File: src/rtl/sobel_frame_sequencer.sv
// sobel_frame_sequencer
// Moves one frame at a time around an external Sobel engine. The frame is
// streamed into the engine's input memory, the engine is started, the
// sequencer waits for it to finish, and then the result memory is streamed
// back out through a 2-entry skid buffer.
// Optional feature: define SOBEL_SEQ_WATCHDOG_EN to add a WAIT-state watchdog
// that parks the block in a sticky ERROR state after TIMEOUT_CYCLES cycles.
module sobel_frame_sequencer #(
  parameter int ADDR_WIDTH     = 16,
  parameter int DATA_WIDTH     = 8,
  parameter int PIXEL_COUNT    = 4096,
  parameter int TIMEOUT_CYCLES = 1000000
) (
  input  logic                  clk_i,
  input  logic                  rst_i,
  input  logic                  enable_i,
  output logic                  busy_o,
  output logic                  frame_done_o,
  output logic                  error_o,
  input  logic                  s_valid_i,
  input  logic [DATA_WIDTH-1:0] s_data_i,
  output logic                  s_ready_o,
  output logic                  m_valid_o,
  output logic [DATA_WIDTH-1:0] m_data_o,
  output logic                  m_last_o,
  input  logic                  m_ready_i,
  output logic                  sobel_start_o,
  input  logic                  sobel_finish_i,
  output logic                  wr_en_imem_o,
  output logic [ADDR_WIDTH-1:0] addr_imem_o,
  output logic [DATA_WIDTH-1:0] data_imem_o,
  output logic                  rd_en_omem_o,
  output logic [ADDR_WIDTH-1:0] addr_omem_o,
  input  logic [DATA_WIDTH-1:0] data_omem_i
);

  // One extra counter bit so a frame filling the whole address space
  // can still be counted up to PIXEL_COUNT without wrapping.
  localparam int CNT_W = ADDR_WIDTH + 1;
  localparam logic [CNT_W-1:0] LAST_IDX  = CNT_W'(PIXEL_COUNT - 1);
  localparam logic [CNT_W-1:0] PIX_TOTAL = CNT_W'(PIXEL_COUNT);

`ifdef SOBEL_SEQ_WATCHDOG_EN
  localparam int WD_W = $clog2(TIMEOUT_CYCLES + 1);
  localparam logic [WD_W-1:0] WD_LIMIT = WD_W'(TIMEOUT_CYCLES - 1);

  typedef enum logic [2:0] {
    ST_IDLE, ST_LOAD, ST_KICK, ST_WAIT, ST_UNLOAD, ST_ERROR
  } state_t;
`else
  typedef enum logic [2:0] {
    ST_IDLE, ST_LOAD, ST_KICK, ST_WAIT, ST_UNLOAD
  } state_t;
`endif

  state_t state_q, state_d;

  logic [CNT_W-1:0] load_cnt_q, load_cnt_d;
  logic [CNT_W-1:0] rd_cnt_q, rd_cnt_d;

  // A read issued last cycle has its data on data_omem_i this cycle.
  logic in_flight_q, in_flight_d;
  logic in_flight_last_q, in_flight_last_d;

  logic [1:0][DATA_WIDTH-1:0] buf_data_q, buf_data_d;
  logic [1:0]                 buf_last_q, buf_last_d;
  logic                       buf_wr_ptr_q, buf_wr_ptr_d;
  logic                       buf_rd_ptr_q, buf_rd_ptr_d;
  logic [1:0]                 buf_count_q, buf_count_d;

`ifdef SOBEL_SEQ_WATCHDOG_EN
  logic [WD_W-1:0] wd_cnt_q, wd_cnt_d;
`endif

  logic       pop;
  logic       issue;
  logic [2:0] occ_after;

  // Next-state, counter, buffer and output logic; all outputs held low while rst_i is high.
  always_comb begin
    state_d          = state_q;
    load_cnt_d       = load_cnt_q;
    rd_cnt_d         = rd_cnt_q;
    in_flight_d      = in_flight_q;
    in_flight_last_d = in_flight_last_q;
    buf_data_d       = buf_data_q;
    buf_last_d       = buf_last_q;
    buf_wr_ptr_d     = buf_wr_ptr_q;
    buf_rd_ptr_d     = buf_rd_ptr_q;
    buf_count_d      = buf_count_q;
`ifdef SOBEL_SEQ_WATCHDOG_EN
    wd_cnt_d         = wd_cnt_q;
`endif
    busy_o        = 1'b0;
    frame_done_o  = 1'b0;
    error_o       = 1'b0;
    s_ready_o     = 1'b0;
    m_valid_o     = 1'b0;
    m_data_o      = '0;
    m_last_o      = 1'b0;
    sobel_start_o = 1'b0;
    wr_en_imem_o  = 1'b0;
    addr_imem_o   = '0;
    data_imem_o   = '0;
    rd_en_omem_o  = 1'b0;
    addr_omem_o   = '0;
    pop           = 1'b0;
    issue         = 1'b0;
    occ_after     = '0;

    if (!rst_i) begin
      busy_o = (state_q != ST_IDLE);
      unique case (state_q)
        ST_IDLE: begin
          if (enable_i) begin
            state_d    = ST_LOAD;
            load_cnt_d = '0;
          end
        end
        ST_LOAD: begin
          s_ready_o = 1'b1;
          if (s_valid_i) begin
            wr_en_imem_o = 1'b1;
            addr_imem_o  = load_cnt_q[ADDR_WIDTH-1:0];
            data_imem_o  = s_data_i;
            load_cnt_d   = load_cnt_q + CNT_W'(1);
            if (load_cnt_q == LAST_IDX) begin
              state_d = ST_KICK;
            end
          end
        end
        ST_KICK: begin
          sobel_start_o = 1'b1;
          rd_cnt_d      = '0;
`ifdef SOBEL_SEQ_WATCHDOG_EN
          wd_cnt_d      = '0;
`endif
          state_d       = ST_WAIT;
        end
        ST_WAIT: begin
          if (sobel_finish_i) begin
            state_d = ST_UNLOAD;
          end
`ifdef SOBEL_SEQ_WATCHDOG_EN
          else if (wd_cnt_q == WD_LIMIT) begin
            state_d = ST_ERROR;
          end else begin
            wd_cnt_d = wd_cnt_q + WD_W'(1);
          end
`endif
        end
        ST_UNLOAD: begin
          m_valid_o = (buf_count_q != 2'd0);
          if (m_valid_o) begin
            m_data_o = buf_data_q[buf_rd_ptr_q];
            m_last_o = buf_last_q[buf_rd_ptr_q];
          end
          pop = m_valid_o && m_ready_i;
          // Entries held plus the one landing this cycle, minus one leaving now.
          occ_after = {1'b0, buf_count_q} + {2'b00, in_flight_q} - {2'b00, pop};
          issue = (rd_cnt_q < PIX_TOTAL) && (occ_after < 3'd2);
          if (issue) begin
            rd_en_omem_o = 1'b1;
            addr_omem_o  = rd_cnt_q[ADDR_WIDTH-1:0];
            rd_cnt_d     = rd_cnt_q + CNT_W'(1);
          end
          in_flight_d      = issue;
          in_flight_last_d = issue && (rd_cnt_q == LAST_IDX);
          if (in_flight_q) begin
            buf_data_d[buf_wr_ptr_q] = data_omem_i;
            buf_last_d[buf_wr_ptr_q] = in_flight_last_q;
            buf_wr_ptr_d             = ~buf_wr_ptr_q;
          end
          if (pop) begin
            buf_rd_ptr_d = ~buf_rd_ptr_q;
          end
          buf_count_d = buf_count_q + {1'b0, in_flight_q} - {1'b0, pop};
          if (pop && m_last_o) begin
            frame_done_o = 1'b1;
            state_d      = ST_IDLE;
          end
        end
`ifdef SOBEL_SEQ_WATCHDOG_EN
        ST_ERROR: begin
          error_o = 1'b1;
        end
`endif
        default: begin
          state_d = ST_IDLE;
        end
      endcase
    end
  end

  // State, counters and skid buffer registers with synchronous reset.
  always_ff @(posedge clk_i) begin
    if (rst_i) begin
      state_q          <= ST_IDLE;
      load_cnt_q       <= '0;
      rd_cnt_q         <= '0;
      in_flight_q      <= 1'b0;
      in_flight_last_q <= 1'b0;
      buf_data_q       <= '0;
      buf_last_q       <= '0;
      buf_wr_ptr_q     <= 1'b0;
      buf_rd_ptr_q     <= 1'b0;
      buf_count_q      <= '0;
`ifdef SOBEL_SEQ_WATCHDOG_EN
      wd_cnt_q         <= '0;
`endif
    end else begin
      state_q          <= state_d;
      load_cnt_q       <= load_cnt_d;
      rd_cnt_q         <= rd_cnt_d;
      in_flight_q      <= in_flight_d;
      in_flight_last_q <= in_flight_last_d;
      buf_data_q       <= buf_data_d;
      buf_last_q       <= buf_last_d;
      buf_wr_ptr_q     <= buf_wr_ptr_d;
      buf_rd_ptr_q     <= buf_rd_ptr_d;
      buf_count_q      <= buf_count_d;
`ifdef SOBEL_SEQ_WATCHDOG_EN
      wd_cnt_q         <= wd_cnt_d;
`endif
    end
  end

endmodule

File: config.mk
export PLATFORM = ihp-sg13g2
export DESIGN_NAME = sobel_frame_sequencer
export DESIGN_NICKNAME = d
export VERILOG_FILES = /design/src/rtl/sobel_frame_sequencer.sv
export SDC_FILE = /design/constraint.sdc
export NUM_CORES = 1
export LEC_CHECK = 0
export ABC_AREA = 1
export BUFFER_PORTS_ARGS = -buffer_cell sg13g2_buf_2
export CORE_ASPECT_RATIO = 1.4
export CORE_MARGIN = 20
export CORE_UTILIZATION = 50
export DETAILED_ROUTE_END_ITERATION = 12
export GPL_ROUTABILITY_DRIVEN = 0
export PLACE_DENSITY = 0.85
export SETUP_SLACK_MARGIN = 0.3
export SLEW_MARGIN = 15
export SYNTH_ARGS = -nofsm -noshare
export SYNTH_HDL_FRONTEND = slang
export SYNTH_SLANG_ARGS = --single-unit
export TNS_END_PERCENT = 20
File: constraint.sdc
create_clock -name clk_i -period 1.73 [get_ports clk_i]
set_input_delay 0.346 -clock clk_i [delete_from_list [all_inputs] [get_ports clk_i]]
set_output_delay 0.346 -clock clk_i [all_outputs]
set_load 0.01 [all_outputs]
==> results of run 1 <==
## path summary, 6_finish.rpt
check                                 start                         end  slack [ns]  cells past startpoint
hold reg to reg    rd_cnt_q[0]$_SDFFE_PP0P_    rd_cnt_q[0]$_SDFFE_PP0P_        0.28                      1
setup / recovery  rd_cnt_q[14]$_SDFFE_PP0P_                rd_en_omem_o       -0.02                      9
hold / removal               data_omem_i[1]  buf_data_q[9]$_SDFFE_PP0P_        0.20                      3
setup reg to reg    state_q[2]$_SDFFE_PP0P_  load_cnt_q[3]$_SDFFE_PP0P_        0.21                     13
## final cells by class
cell class	instances	area (µm²)
fill	519	3220
sequential	61	3000
multi-input combinational	284	2730
timing repair buffer	137	1320
tie	66	479
inverter	65	396
clock buffer	17	392
clock inverter	3	16.3
## stage by stage
step                      setup TNS (ns)  setup WS [ns]
final                            -0.0309        -0.0188
after global routing               -2.37        -0.0994
after CTS                              0         0.0313
after detailed placement               0         0.0729
after global placement                 0          0.201
after floorplan                        0          0.276
## repair_timing
action                     4_1_cts  5_1_grt
pin swaps                        8       27
setup endpoints to repair       66       90
resized for setup               33       70
setup buffers                   28        5
## state kept, by name, summed over array words and instances (netlist names)
signal / count
load_cnt_q: 17
rd_cnt_q: 17
buf_data_q: 16
state_q: 3
buf_count_q: 2
buf_last_q: 2
buf_rd_ptr_q: 1
buf_wr_ptr_q: 1
in_flight_last_q: 1
in_flight_q: 1
## power groups by stage
stage,Combinational [mW],Sequential (mW),Clock (mW)
finish,0.581,1.98,1.09
global route,0.635,1.99,1.17
CTS,0.446,1.98,1.11
detailed placement,0.390,2.00,0
global placement,0.372,2.00,0
floorplan,0.275,1.99,0
## cell families after synthesis
family | count (synthesis) | synth area share
AO/OA/AOI/OAI | 98 | 0.151
XOR/XNOR | 2 | 0.00479
buffers and inverters | 85 | 0.0915
flip-flops | 61 | 0.493
other | 2 | 0.00239
AND/OR/NAND/NOR | 184 | 0.257
## worst register-to-register path: cells and delay by family (launching register included)
family	cells	stage delay, ns
compound gates	1	0.14
buf+inv	7	0.55
flops	1	0.20
simple gates	5	0.48
## layer usage
| metal | vias to the layer above | track usage | part of all wire |
|---|---|---|---|
| Metal4 | 0 | 0.00147 | 0.052 |
| Metal5 | - | 0 | 0 |
| Metal1 | 1793 | - | - |
| Metal3 | 136 | 0.108 | 0.36 |
| Metal2 | 1552 | 0.246 | 0.59 |
## placed cells by master, fill, tap and decap left out, types with 11 or more instances in the layout
cell type  count
nor2_2        31
nand3_1       11
nor3_2        12
o21ai_1       38
nand2_1       45
dfrbpq_1      53
buf_2         79
tiehi         61
a21oi_1       46
inv_1         55
nor3_1        17
nor2_1        31
buf_1         44
buf_8         25
==> results.json, run 1 <==
{
  "well_tap_count": 0,
  "grt_use_total": 0.0842,
  "wl_metal2_um": 8160,
  "path_clk_slew_ns": 0.03,
  "setup_ws_ns": -0.0188,
  "die_width_um": 133,
  "metal4_length_um": 725,
  "cts_buffers": 17,
  "grt_max_degree": 17,
  "ys_ff_latch": 61,
  "firstDrtPassIters": 4,
  "critPathBufInv": 4,
  "fmax_mhz": 572,
  "cts.path.max_buffers": 2,
  "power.internal_mw": 2.89,
  "drtIter0Drc": 178,
  "syn_area_per_cell_um2": 14.0,
  "wl_metal3_um": 4950,
  "row_count": 33,
  "cp.required_ns": 1.38,
  "fin_crit_sh": 1.01,
  "startpoint_type": "register",
  "synth.most_common_cell": "dfrbpq_1",
  "dp_cells": 580,
  "whs_ns": 0.204,
  "grt_overflow_total": 0,
  "vias_per_cell": 5.50,
  "clock_latency_ns": 0.33,
  "tightestPinTransition_ns": 0.249,
  "total_power_mw": 3.66,
  "drv_slew": 0,
  "maxCapViolCount": 0,
  "final.min_clock_period_ns": 1.75,
  "synth_common_cells": "61 x dfrbpq_1, 60 x inv_1, 60 x nor2_1",
  "p_comb_frac": 0.159,
  "portBuffers": 73,
  "maxSlewHeadroom": 0.901,
  "h-tree-depth": 4,
  "crit_fanout": 2,
  "status": "complete, but fails checks",
  "swShare": 0.209,
  "grt_pass1_wl_um": 21300,
  "p_seq_frac": 0.542,
  "fp.coreArea_mm2": 0.0116,
  "ant_nets": 0,
  "ys_seq_area_frac": 0.493,
  "peakVddDrop_uv": 4230,
  "cts_hold_buf": 0,
  "cpPeakStageDelay_ns": 0.19,
  "setup_viol": 2,
  "hp-class": "input port to register",
  "vias": 3481,
  "cts_tree": "done",
  "cts_sinks": 61,
  "cp_top_family": "simple AND/OR/NAND/NOR gates",
  "synth.top_cell.area_share": 0.493,
  "ys_warn_count": 1,
  "crit_slowest_cell": "dfrbpq_2",
  "pin_count": 79,
  "drc_errors": 0,
  "fin_util": 0.721,
  "nets": 654,
  "clkPwrFrac": 0.299,
  "grt_pass1_vias": 3355,
  "syn_area_mm2": 0.00607,
  "design_area_mm2": 0.00833,
  "fin_cells": 633,
  "synth_area_leaders": "dfrbpq_1 49%, a21oi_1 7.8%, nor2_1 7.2%",
  "path_cells": "nor3_2 > nand3_1 > nor2_2 > nand3_1 > nor2_2 > buf_1 > buf_1 > buf_1 > buf_2",
  "arrival_ns": 1.40,
  "hold_violations": 0,
  "die_h_um": 170,
  "timing.critical_path.mode_cell": "buf_1",
  "drive_gt1_frac": 0.303,
  "place_area_mm2": 0.00723,
  "die-area_mm2": 0.0227,
  "power_leakage_nw": 257,
  "finalClockSkew_ns": 0.00583,
  "hpwl_um": 10100,
  "initial_core_util": 0.525,
  "violations": "fanout limit, setup timing",
  "wl_per_cell_um": 21.9,
  "drv_fanout": 1,
  "area_growth_pct": 37.4,
  "end_kind": "output pin",
  "synthCells": 432,
  "diodes": 0,
  "power_density_mw_per_mm2": 439,
  "antenna_found_initial": 0,
  "yosysUniqueCellTypes": 28,
  "power_switching_mw": 0.764,
  "synth_ff_type": "dfrbpq_1",
  "crit_type": "register to output pin",
  "routed_wl_um": 13800,
  "yosysTopAreaCell": "dfrbpq_1",
  "rsz0062_at_grt": "yes",
  "cts_root_buf": "buf_4"
}
No activity file was read; power rests on OpenSTA's default activity.
==> run 2: changes to the inputs <==
--- a/config.mk
+++ b/config.mk
@@ -5,7 +5,6 @@
 export SDC_FILE = /design/constraint.sdc
 export NUM_CORES = 1
 export LEC_CHECK = 0
-export ABC_AREA = 1
 export BUFFER_PORTS_ARGS = -buffer_cell sg13g2_buf_2
 export CORE_ASPECT_RATIO = 1.4
 export CORE_MARGIN = 20
@@ -13,7 +12,7 @@
 export DETAILED_ROUTE_END_ITERATION = 12
 export GPL_ROUTABILITY_DRIVEN = 0
 export PLACE_DENSITY = 0.85
-export SETUP_SLACK_MARGIN = 0.3
+export SETUP_SLACK_MARGIN = 0.4
 export SLEW_MARGIN = 15
 export SYNTH_ARGS = -nofsm -noshare
 export SYNTH_HDL_FRONTEND = slang
==> run 2 against run 1 <==
Synthesized cell count shrank 0.93%. Maximum frequency down 0.64%. The run still ends with fanout limit, setup timing unresolved. Critical path type unchanged. Die area grew 3.8%. Highest routed layer unchanged. Critical path depth fell by 1. Clock skew is 0.0016 ns higher.
==> results.json, run 2 <==
{
  "status": "complete, but fails checks",
  "violations": "fanout limit, setup timing",
  "fin_crit_sh": 1.02,
  "synthCells": 428,
  "cts_root_buf": "buf_4",
  "diodes": 0,
  "final.min_clock_period_ns": 1.76,
  "cts.path.max_buffers": 2,
  "cts_sinks": 61,
  "nets": 635,
  "area_growth_pct": 34.2,
  "ys_ff_latch": 61,
  "rsz0062_at_grt": "yes",
  "synth_compound_area_frac": 0.0963,
  "use_metal4": 0.00271,
  "cp-startpoint": "rd_cnt_q[12]$_SDFFE_PP0P_",
  "synth_ff_type": "dfrbpq_1",
  "initial_core_util": 0.523,
  "wl_per_cell_um": 22.6,
  "cp.required_ns": 1.38,
  "grt_pass1_vias": 3264,
  "synth_area_leaders": "dfrbpq_1 47%, nand2_1 7.0%, and2_1 5.8%",
  "power_density_mw_per_mm2": 368,
  "hp-class": "input port to register",
  "grt_max_degree": 17,
  "path_clk_slew_ns": 0.03,
  "vias": 3482,
  "p_seq_frac": 0.608,
  "pin_count": 79,
  "maxSlewHeadroom": 0.864,
  "grt.busiest_layer": "Metal2",
  "power.internal_mw": 2.67,
  "clkPwrFrac": 0.347,
  "vias_per_cell": 5.67,
  "fmax_mhz": 568,
  "ys_warn_count": 1,
  "synth_comb_area_leader": "simple AND/OR/NAND/NOR gates",
  "r2r_setup_slack_ns": 0.32,
  "grt_overflow_total": 0,
  "antenna_found_initial": 0,
  "yosysUniqueCellTypes": 34,
  "grt_use_total": 0.0812,
  "fp.coreArea_mm2": 0.0122,
  "die-area_mm2": 0.0235,
  "place_area_mm2": 0.00752,
  "syn_area_per_cell_um2": 14.9,
  "swShare": 0.152,
  "power_switching_mw": 0.477,
  "finalClockSkew_ns": 0.00746,
  "drv_slew": 0,
  "drc_errors": 0,
  "hold_violations": 0,
  "gr-usage-metal3": 0.0995,
  "p_comb_frac": 0.045,
  "design_area_mm2": 0.00857,
  "hpwl_um": 10500,
  "synth_common_cells": "62 x nand2_1, 61 x dfrbpq_1, 41 x and2_1",
  "die_width_um": 135,
  "crit_fanout": 5,
  "crit_type": "register to output pin",
  "h-tree-depth": 4,
  "synth-simple-area-share": 0.339,
  "firstDrtPassIters": 4,
  "ys_seq_area_frac": 0.468,
  "yosysTopAreaCell": "dfrbpq_1",
  "clock_latency_ns": 0.33,
  "startpoint_type": "register",
  "setup_ws_ns": -0.0301,
  "peakVddDrop_uv": 19800,
  "row_count": 34,
  "die_h_um": 174,
  "setup_viol": 7,
  "syn_area_mm2": 0.00638,
  "top_regs": "load_cnt_q x17, rd_cnt_q x17, buf_data_q x16",
  "cts_tree": "done",
  "drtIter0Drc": 242,
  "rr_startpoint": "rd_cnt_q[12]$_SDFFE_PP0P_",
  "mostFrequentLayoutCells": "77 x buf_2, 61 x tiehi, 58 x nand2_1",
  "end_kind": "output pin",
  "synth_mux_area_frac": 0.0114,
  "arrival_ns": 1.41,
  "whs_ns": 0.192,
  "drv_fanout": 1,
  "min_from": "data_omem_i[4]",
  "tns_ns": -0.126,
  "routed_wl_um": 13900,
  "dp_slack_ns": 0.122,
  "synth.top_cell.area_share": 0.468,
  "ant_nets": 0,
  "tightestPinTransition_ns": 0.340,
  "power_leakage_nw": 283,
  "well_tap_count": 0,
  "grt_pass1_wl_um": 21300,
  "portBuffers": 73,
  "maxCapViolCount": 0,
  "drive_gt1_frac": 0.259,
  "synth_xor_area_frac": 0.0273,
  "final_common_cell": "buf_2",
  "cts_buffers": 17,
  "synth.most_common_cell": "nand2_1",
  "metal2_usage": 0.237
}
## run 2: cell types whose count changed in the layout (fill, tap and decap cells not counted), moves of 12 or more
cell	change
o21ai_1	-23
nor2_2	-13
inv_1	-34
xor2_1	+12
nand3_1	+14
nand2_1	+13
nor3_1	-12
and2_1	+38
## run 2: metal layers
layer	up-vias	routed length, µm	share of wire
Metal1	1809	-	-
Metal2	1515	8120	0.59
Metal3	158	4830	0.35
Metal4	0	911	0.066
Metal5	-	0	0
## run 2: what timing repair did
action,CTS,global route
hold buffers,0,0
setup buffers,9,10
gates resized for setup,54,28
pin swaps,30,22
gates cloned,0,0
setup endpoints to repair,72,72
## run 2: final cells by class
| class | count | area (µm²) |
|---|---|---|
| clock buffer | 17 | 392 |
| clock inverter | 3 | 16.3 |
| fill | 579 | 3650 |
| inverter | 19 | 109 |
| multi-input combinational | 320 | 3160 |
| sequential | 61 | 3010 |
| tie | 66 | 479 |
| timing repair buffer | 128 | 1400 |
## run 2: path summary, 6_finish.rpt
check | endpoint | cells past startpoint
setup / recovery | addr_omem_o[8] | 8
hold / removal | buf_data_q[4]$_SDFFE_PP0P_ | 3
setup reg to reg | rd_cnt_q[10]$_SDFFE_PP0P_ | 9
hold reg to reg | rd_cnt_q[15]$_SDFFE_PP0P_ | 1
## run 2: cell families (layout without fill, tap and decap cells)
family                 Yosys count  after routing
multiplexers                     4              4
buffers and inverters           45            167
flip-flops                      61             61
XOR/XNOR                        12             12
other                            2             66
AND/OR/NAND/NOR                239            239
AO/OA/AOI/OAI                   65             65
## run 2: critical path, stage by stage, from the launching register on
cell and delay [ns]:
dfrbpq_2 0.18, nor4_2 0.16, nor2b_2 0.15, nand4_1 0.11
buf_2 0.12, buf_1 0.09, buf_8 0.08, nor3_2 0.08
buf_2 0.10
## run 2: stage by stage
| step | utilization | instances | power (mW) |
|---|---|---|---|
| after floorplan | - | 492 | 2.00 |
| after global placement | 0.616 | 575 | 2.03 |
| after detailed placement | 0.616 | 575 | 2.03 |
| after CTS | 0.683 | 604 | 3.15 |
| after global routing | 0.701 | 614 | 3.24 |
| final | 0.701 | 614 | 3.15 |
## run 2: power groups by stage
stage | clock, mW | combinational, mW | sequential [mW]
after floorplan | 0 | 0.0641 | 1.93
after global placement | 0 | 0.0975 | 1.93
after detailed placement | 0 | 0.100 | 1.93
after CTS | 1.11 | 0.122 | 1.91
after global routing | 1.17 | 0.154 | 1.91
final | 1.09 | 0.141 | 1.92
==> run 3: changes to the inputs <==
--- a/config.mk
+++ b/config.mk
@@ -12,6 +12,7 @@
 export DETAILED_ROUTE_END_ITERATION = 12
 export GPL_ROUTABILITY_DRIVEN = 0
 export PLACE_DENSITY = 0.85
+export RECOVER_POWER = 25
 export SETUP_SLACK_MARGIN = 0.4
 export SLEW_MARGIN = 15
 export SYNTH_ARGS = -nofsm -noshare
==> constraint.sdc (replaced) <==
create_clock -name clk_i -period 1.73 [get_ports clk_i]
set_input_delay 0.2595 -clock clk_i [delete_from_list [all_inputs] [get_ports clk_i]]
set_output_delay 0.2595 -clock clk_i [all_outputs]
set_load 0.01 [all_outputs]
==> run 3 against run 2 <==
The flow finishes with violations (fanout limit). Utilization fell by 0.76 points. Register-to-register slack barely moved. Critical endpoint is now addr_omem_o[2]. Die area did not move. Maximum frequency rose by 5.6%. Critical path depth fell by 1. Critical path type unchanged. Power fell by 0.12%. Clock power barely moved. Clock skew fell by 0.0029 ns. Worst hold slack got worse by 0.088 ns. Via count rose by 0.63%. Largest cell class unchanged.
==> results.json, run 3 (synthesis gave the netlist of run 2 again) <==
{
  "status": "complete, but fails checks",
  "violations": "fanout limit",
  "drive_gt1_frac": 0.243,
  "setup_viol": 0,
  "drc_errors": 0,
  "multi_input_area_mm2": 0.00316,
  "fp.coreArea_mm2": 0.0122,
  "startpoint_type": "register",
  "hpwl_um": 10200,
  "die_h_um": 174,
  "path_clk_slew_ns": 0.03,
  "drv_fanout": 1,
  "diodes": 0,
  "cts_buffers": 17,
  "tns_ns": 0,
  "rr_startpoint": "buf_count_q[0]$_SDFFE_PP0P_",
  "tightestPinTransition_ns": 0.304,
  "end_kind": "output pin",
  "grt_overflow_total": 0,
  "wl_metal2_um": 8350,
  "mostFrequentLayoutCells": "76 x buf_2, 61 x tiehi, 57 x nand2_1",
  "top_regs": "load_cnt_q x17, rd_cnt_q x17, buf_data_q x16",
  "total_power_mw": 3.15,
  "vias_per_cell": 5.72,
  "cts.path.max_buffers": 2,
  "drtIter0Drc": 192,
  "cp-startpoint": "buf_count_q[0]$_SDFFE_PP0P_",
  "grt_max_degree": 17,
  "crit_type": "register to output pin",
  "cts_hold_buf": 0,
  "h-tree-depth": 4,
  "seqCellArea_mm2": 0.00300,
  "cts_root_buf": "buf_4",
  "cts_sinks": 61,
  "power_density_mw_per_mm2": 371,
  "crit_fanout": 6,
  "vias": 3504,
  "fin_util": 0.694,
  "portBuffers": 73,
  "rsz0062_at_grt": "yes",
  "wl_metal3_um": 4920,
  "ant_nets": 0,
  "maxSlewHeadroom": 0.879,
  "routed.top_layer": "Metal4",
  "row_count": 34,
  "final.fill_count": 611,
  "whs_path_depth": 3,
  "metal4_length_um": 759,
  "wl_per_cell_um": 22.9,
  "maxCapViolCount": 0,
  "clock_latency_ns": 0.33,
  "power_leakage_nw": 281,
  "cp.required_ns": 1.47,
  "antenna_found_initial": 0,
  "pin_count": 79,
  "nets": 634,
  "cts_tree": "done",
  "final.min_clock_period_ns": 1.67,
  "min_from": "data_omem_i[4]",
  "grt_pass1_vias": 3325,
  "final_common_cell": "buf_2",
  "grt_pass1_wl_um": 21500,
  "fin_crit_sh": 0.963,
  "finalClockSkew_ns": 0.00457,
  "well_tap_count": 0,
  "reg2regPathDepth": 8,
  "die-area_mm2": 0.0235,
  "firstDrtPassIters": 4,
  "drv_slew": 0,
  "initial_core_util": 0.523,
  "grt_use_total": 0.0815,
  "whs_ns": 0.104,
  "hp-class": "input port to register",
  "fmax_mhz": 600,
  "arrival_ns": 1.41,
  "routed_wl_um": 14000,
  "hold_violations": 0,
  "area_growth_pct": 32.7,
  "peakVddDrop_uv": 4830,
  "die_width_um": 135
}
[run 3: final timing paths]
kind              slack [ns]                          to
setup / recovery        0.06              addr_omem_o[2]
hold / removal          0.10  buf_data_q[4]$_SDFFE_PP0P_
setup reg to reg        0.33    rd_cnt_q[3]$_SDFFE_PP0P_
hold reg to reg         0.28   rd_cnt_q[16]$_SDFFE_PP0P_
[run 3: what timing repair did]
action | 4_1_cts | 5_1_grt
endpoints found under the setup margin | 67 | 73
gates resized for setup | 21 | 53
setup buffers | 16 | 6
pin swaps | 10 | 33
[run 3: power by group]
part           switching (mW)  total (mW)  internal [mW]
Clock                   0.398        1.10          0.701
Combinational          0.0787       0.134         0.0552
Sequential            0.00270        1.91           1.91
[run 3: area by class of cell]
type,count,area share
clock inverter,3,0.00193
clock buffer,17,0.0463
sequential,61,0.354
multi-input combinational,320,0.373
timing repair buffer,127,0.156
inverter,19,0.0128
tie,66,0.0565
[run 3: critical path, stage by stage, from the launching register on]
cell and delay (ns):
dfrbpq_2 0.20, buf_2 0.09, o21ai_1 0.17, nand4_1 0.16, buf_2 0.12, nor2_2 0.13
and2_1 0.13, buf_2 0.09
[run 3: metrics by stage]
step / instances / area, µm² / setup slack [ns]
after global routing: 613 / 8470 / -0.0719
after floorplan: 492 / 6850 / 0.474
after global placement: 571 / 7490 / 0.278
final: 613 / 8470 / 0.0635
after CTS: 607 / 8120 / 0.117
after detailed placement: 571 / 7490 / 0.146
[run 3: routing by layer]
layer	vias up	track usage
Metal1	1818	-
Metal3	143	0.101
Metal2	1543	0.235
Metal5	-	0
Metal4	0	0.00406
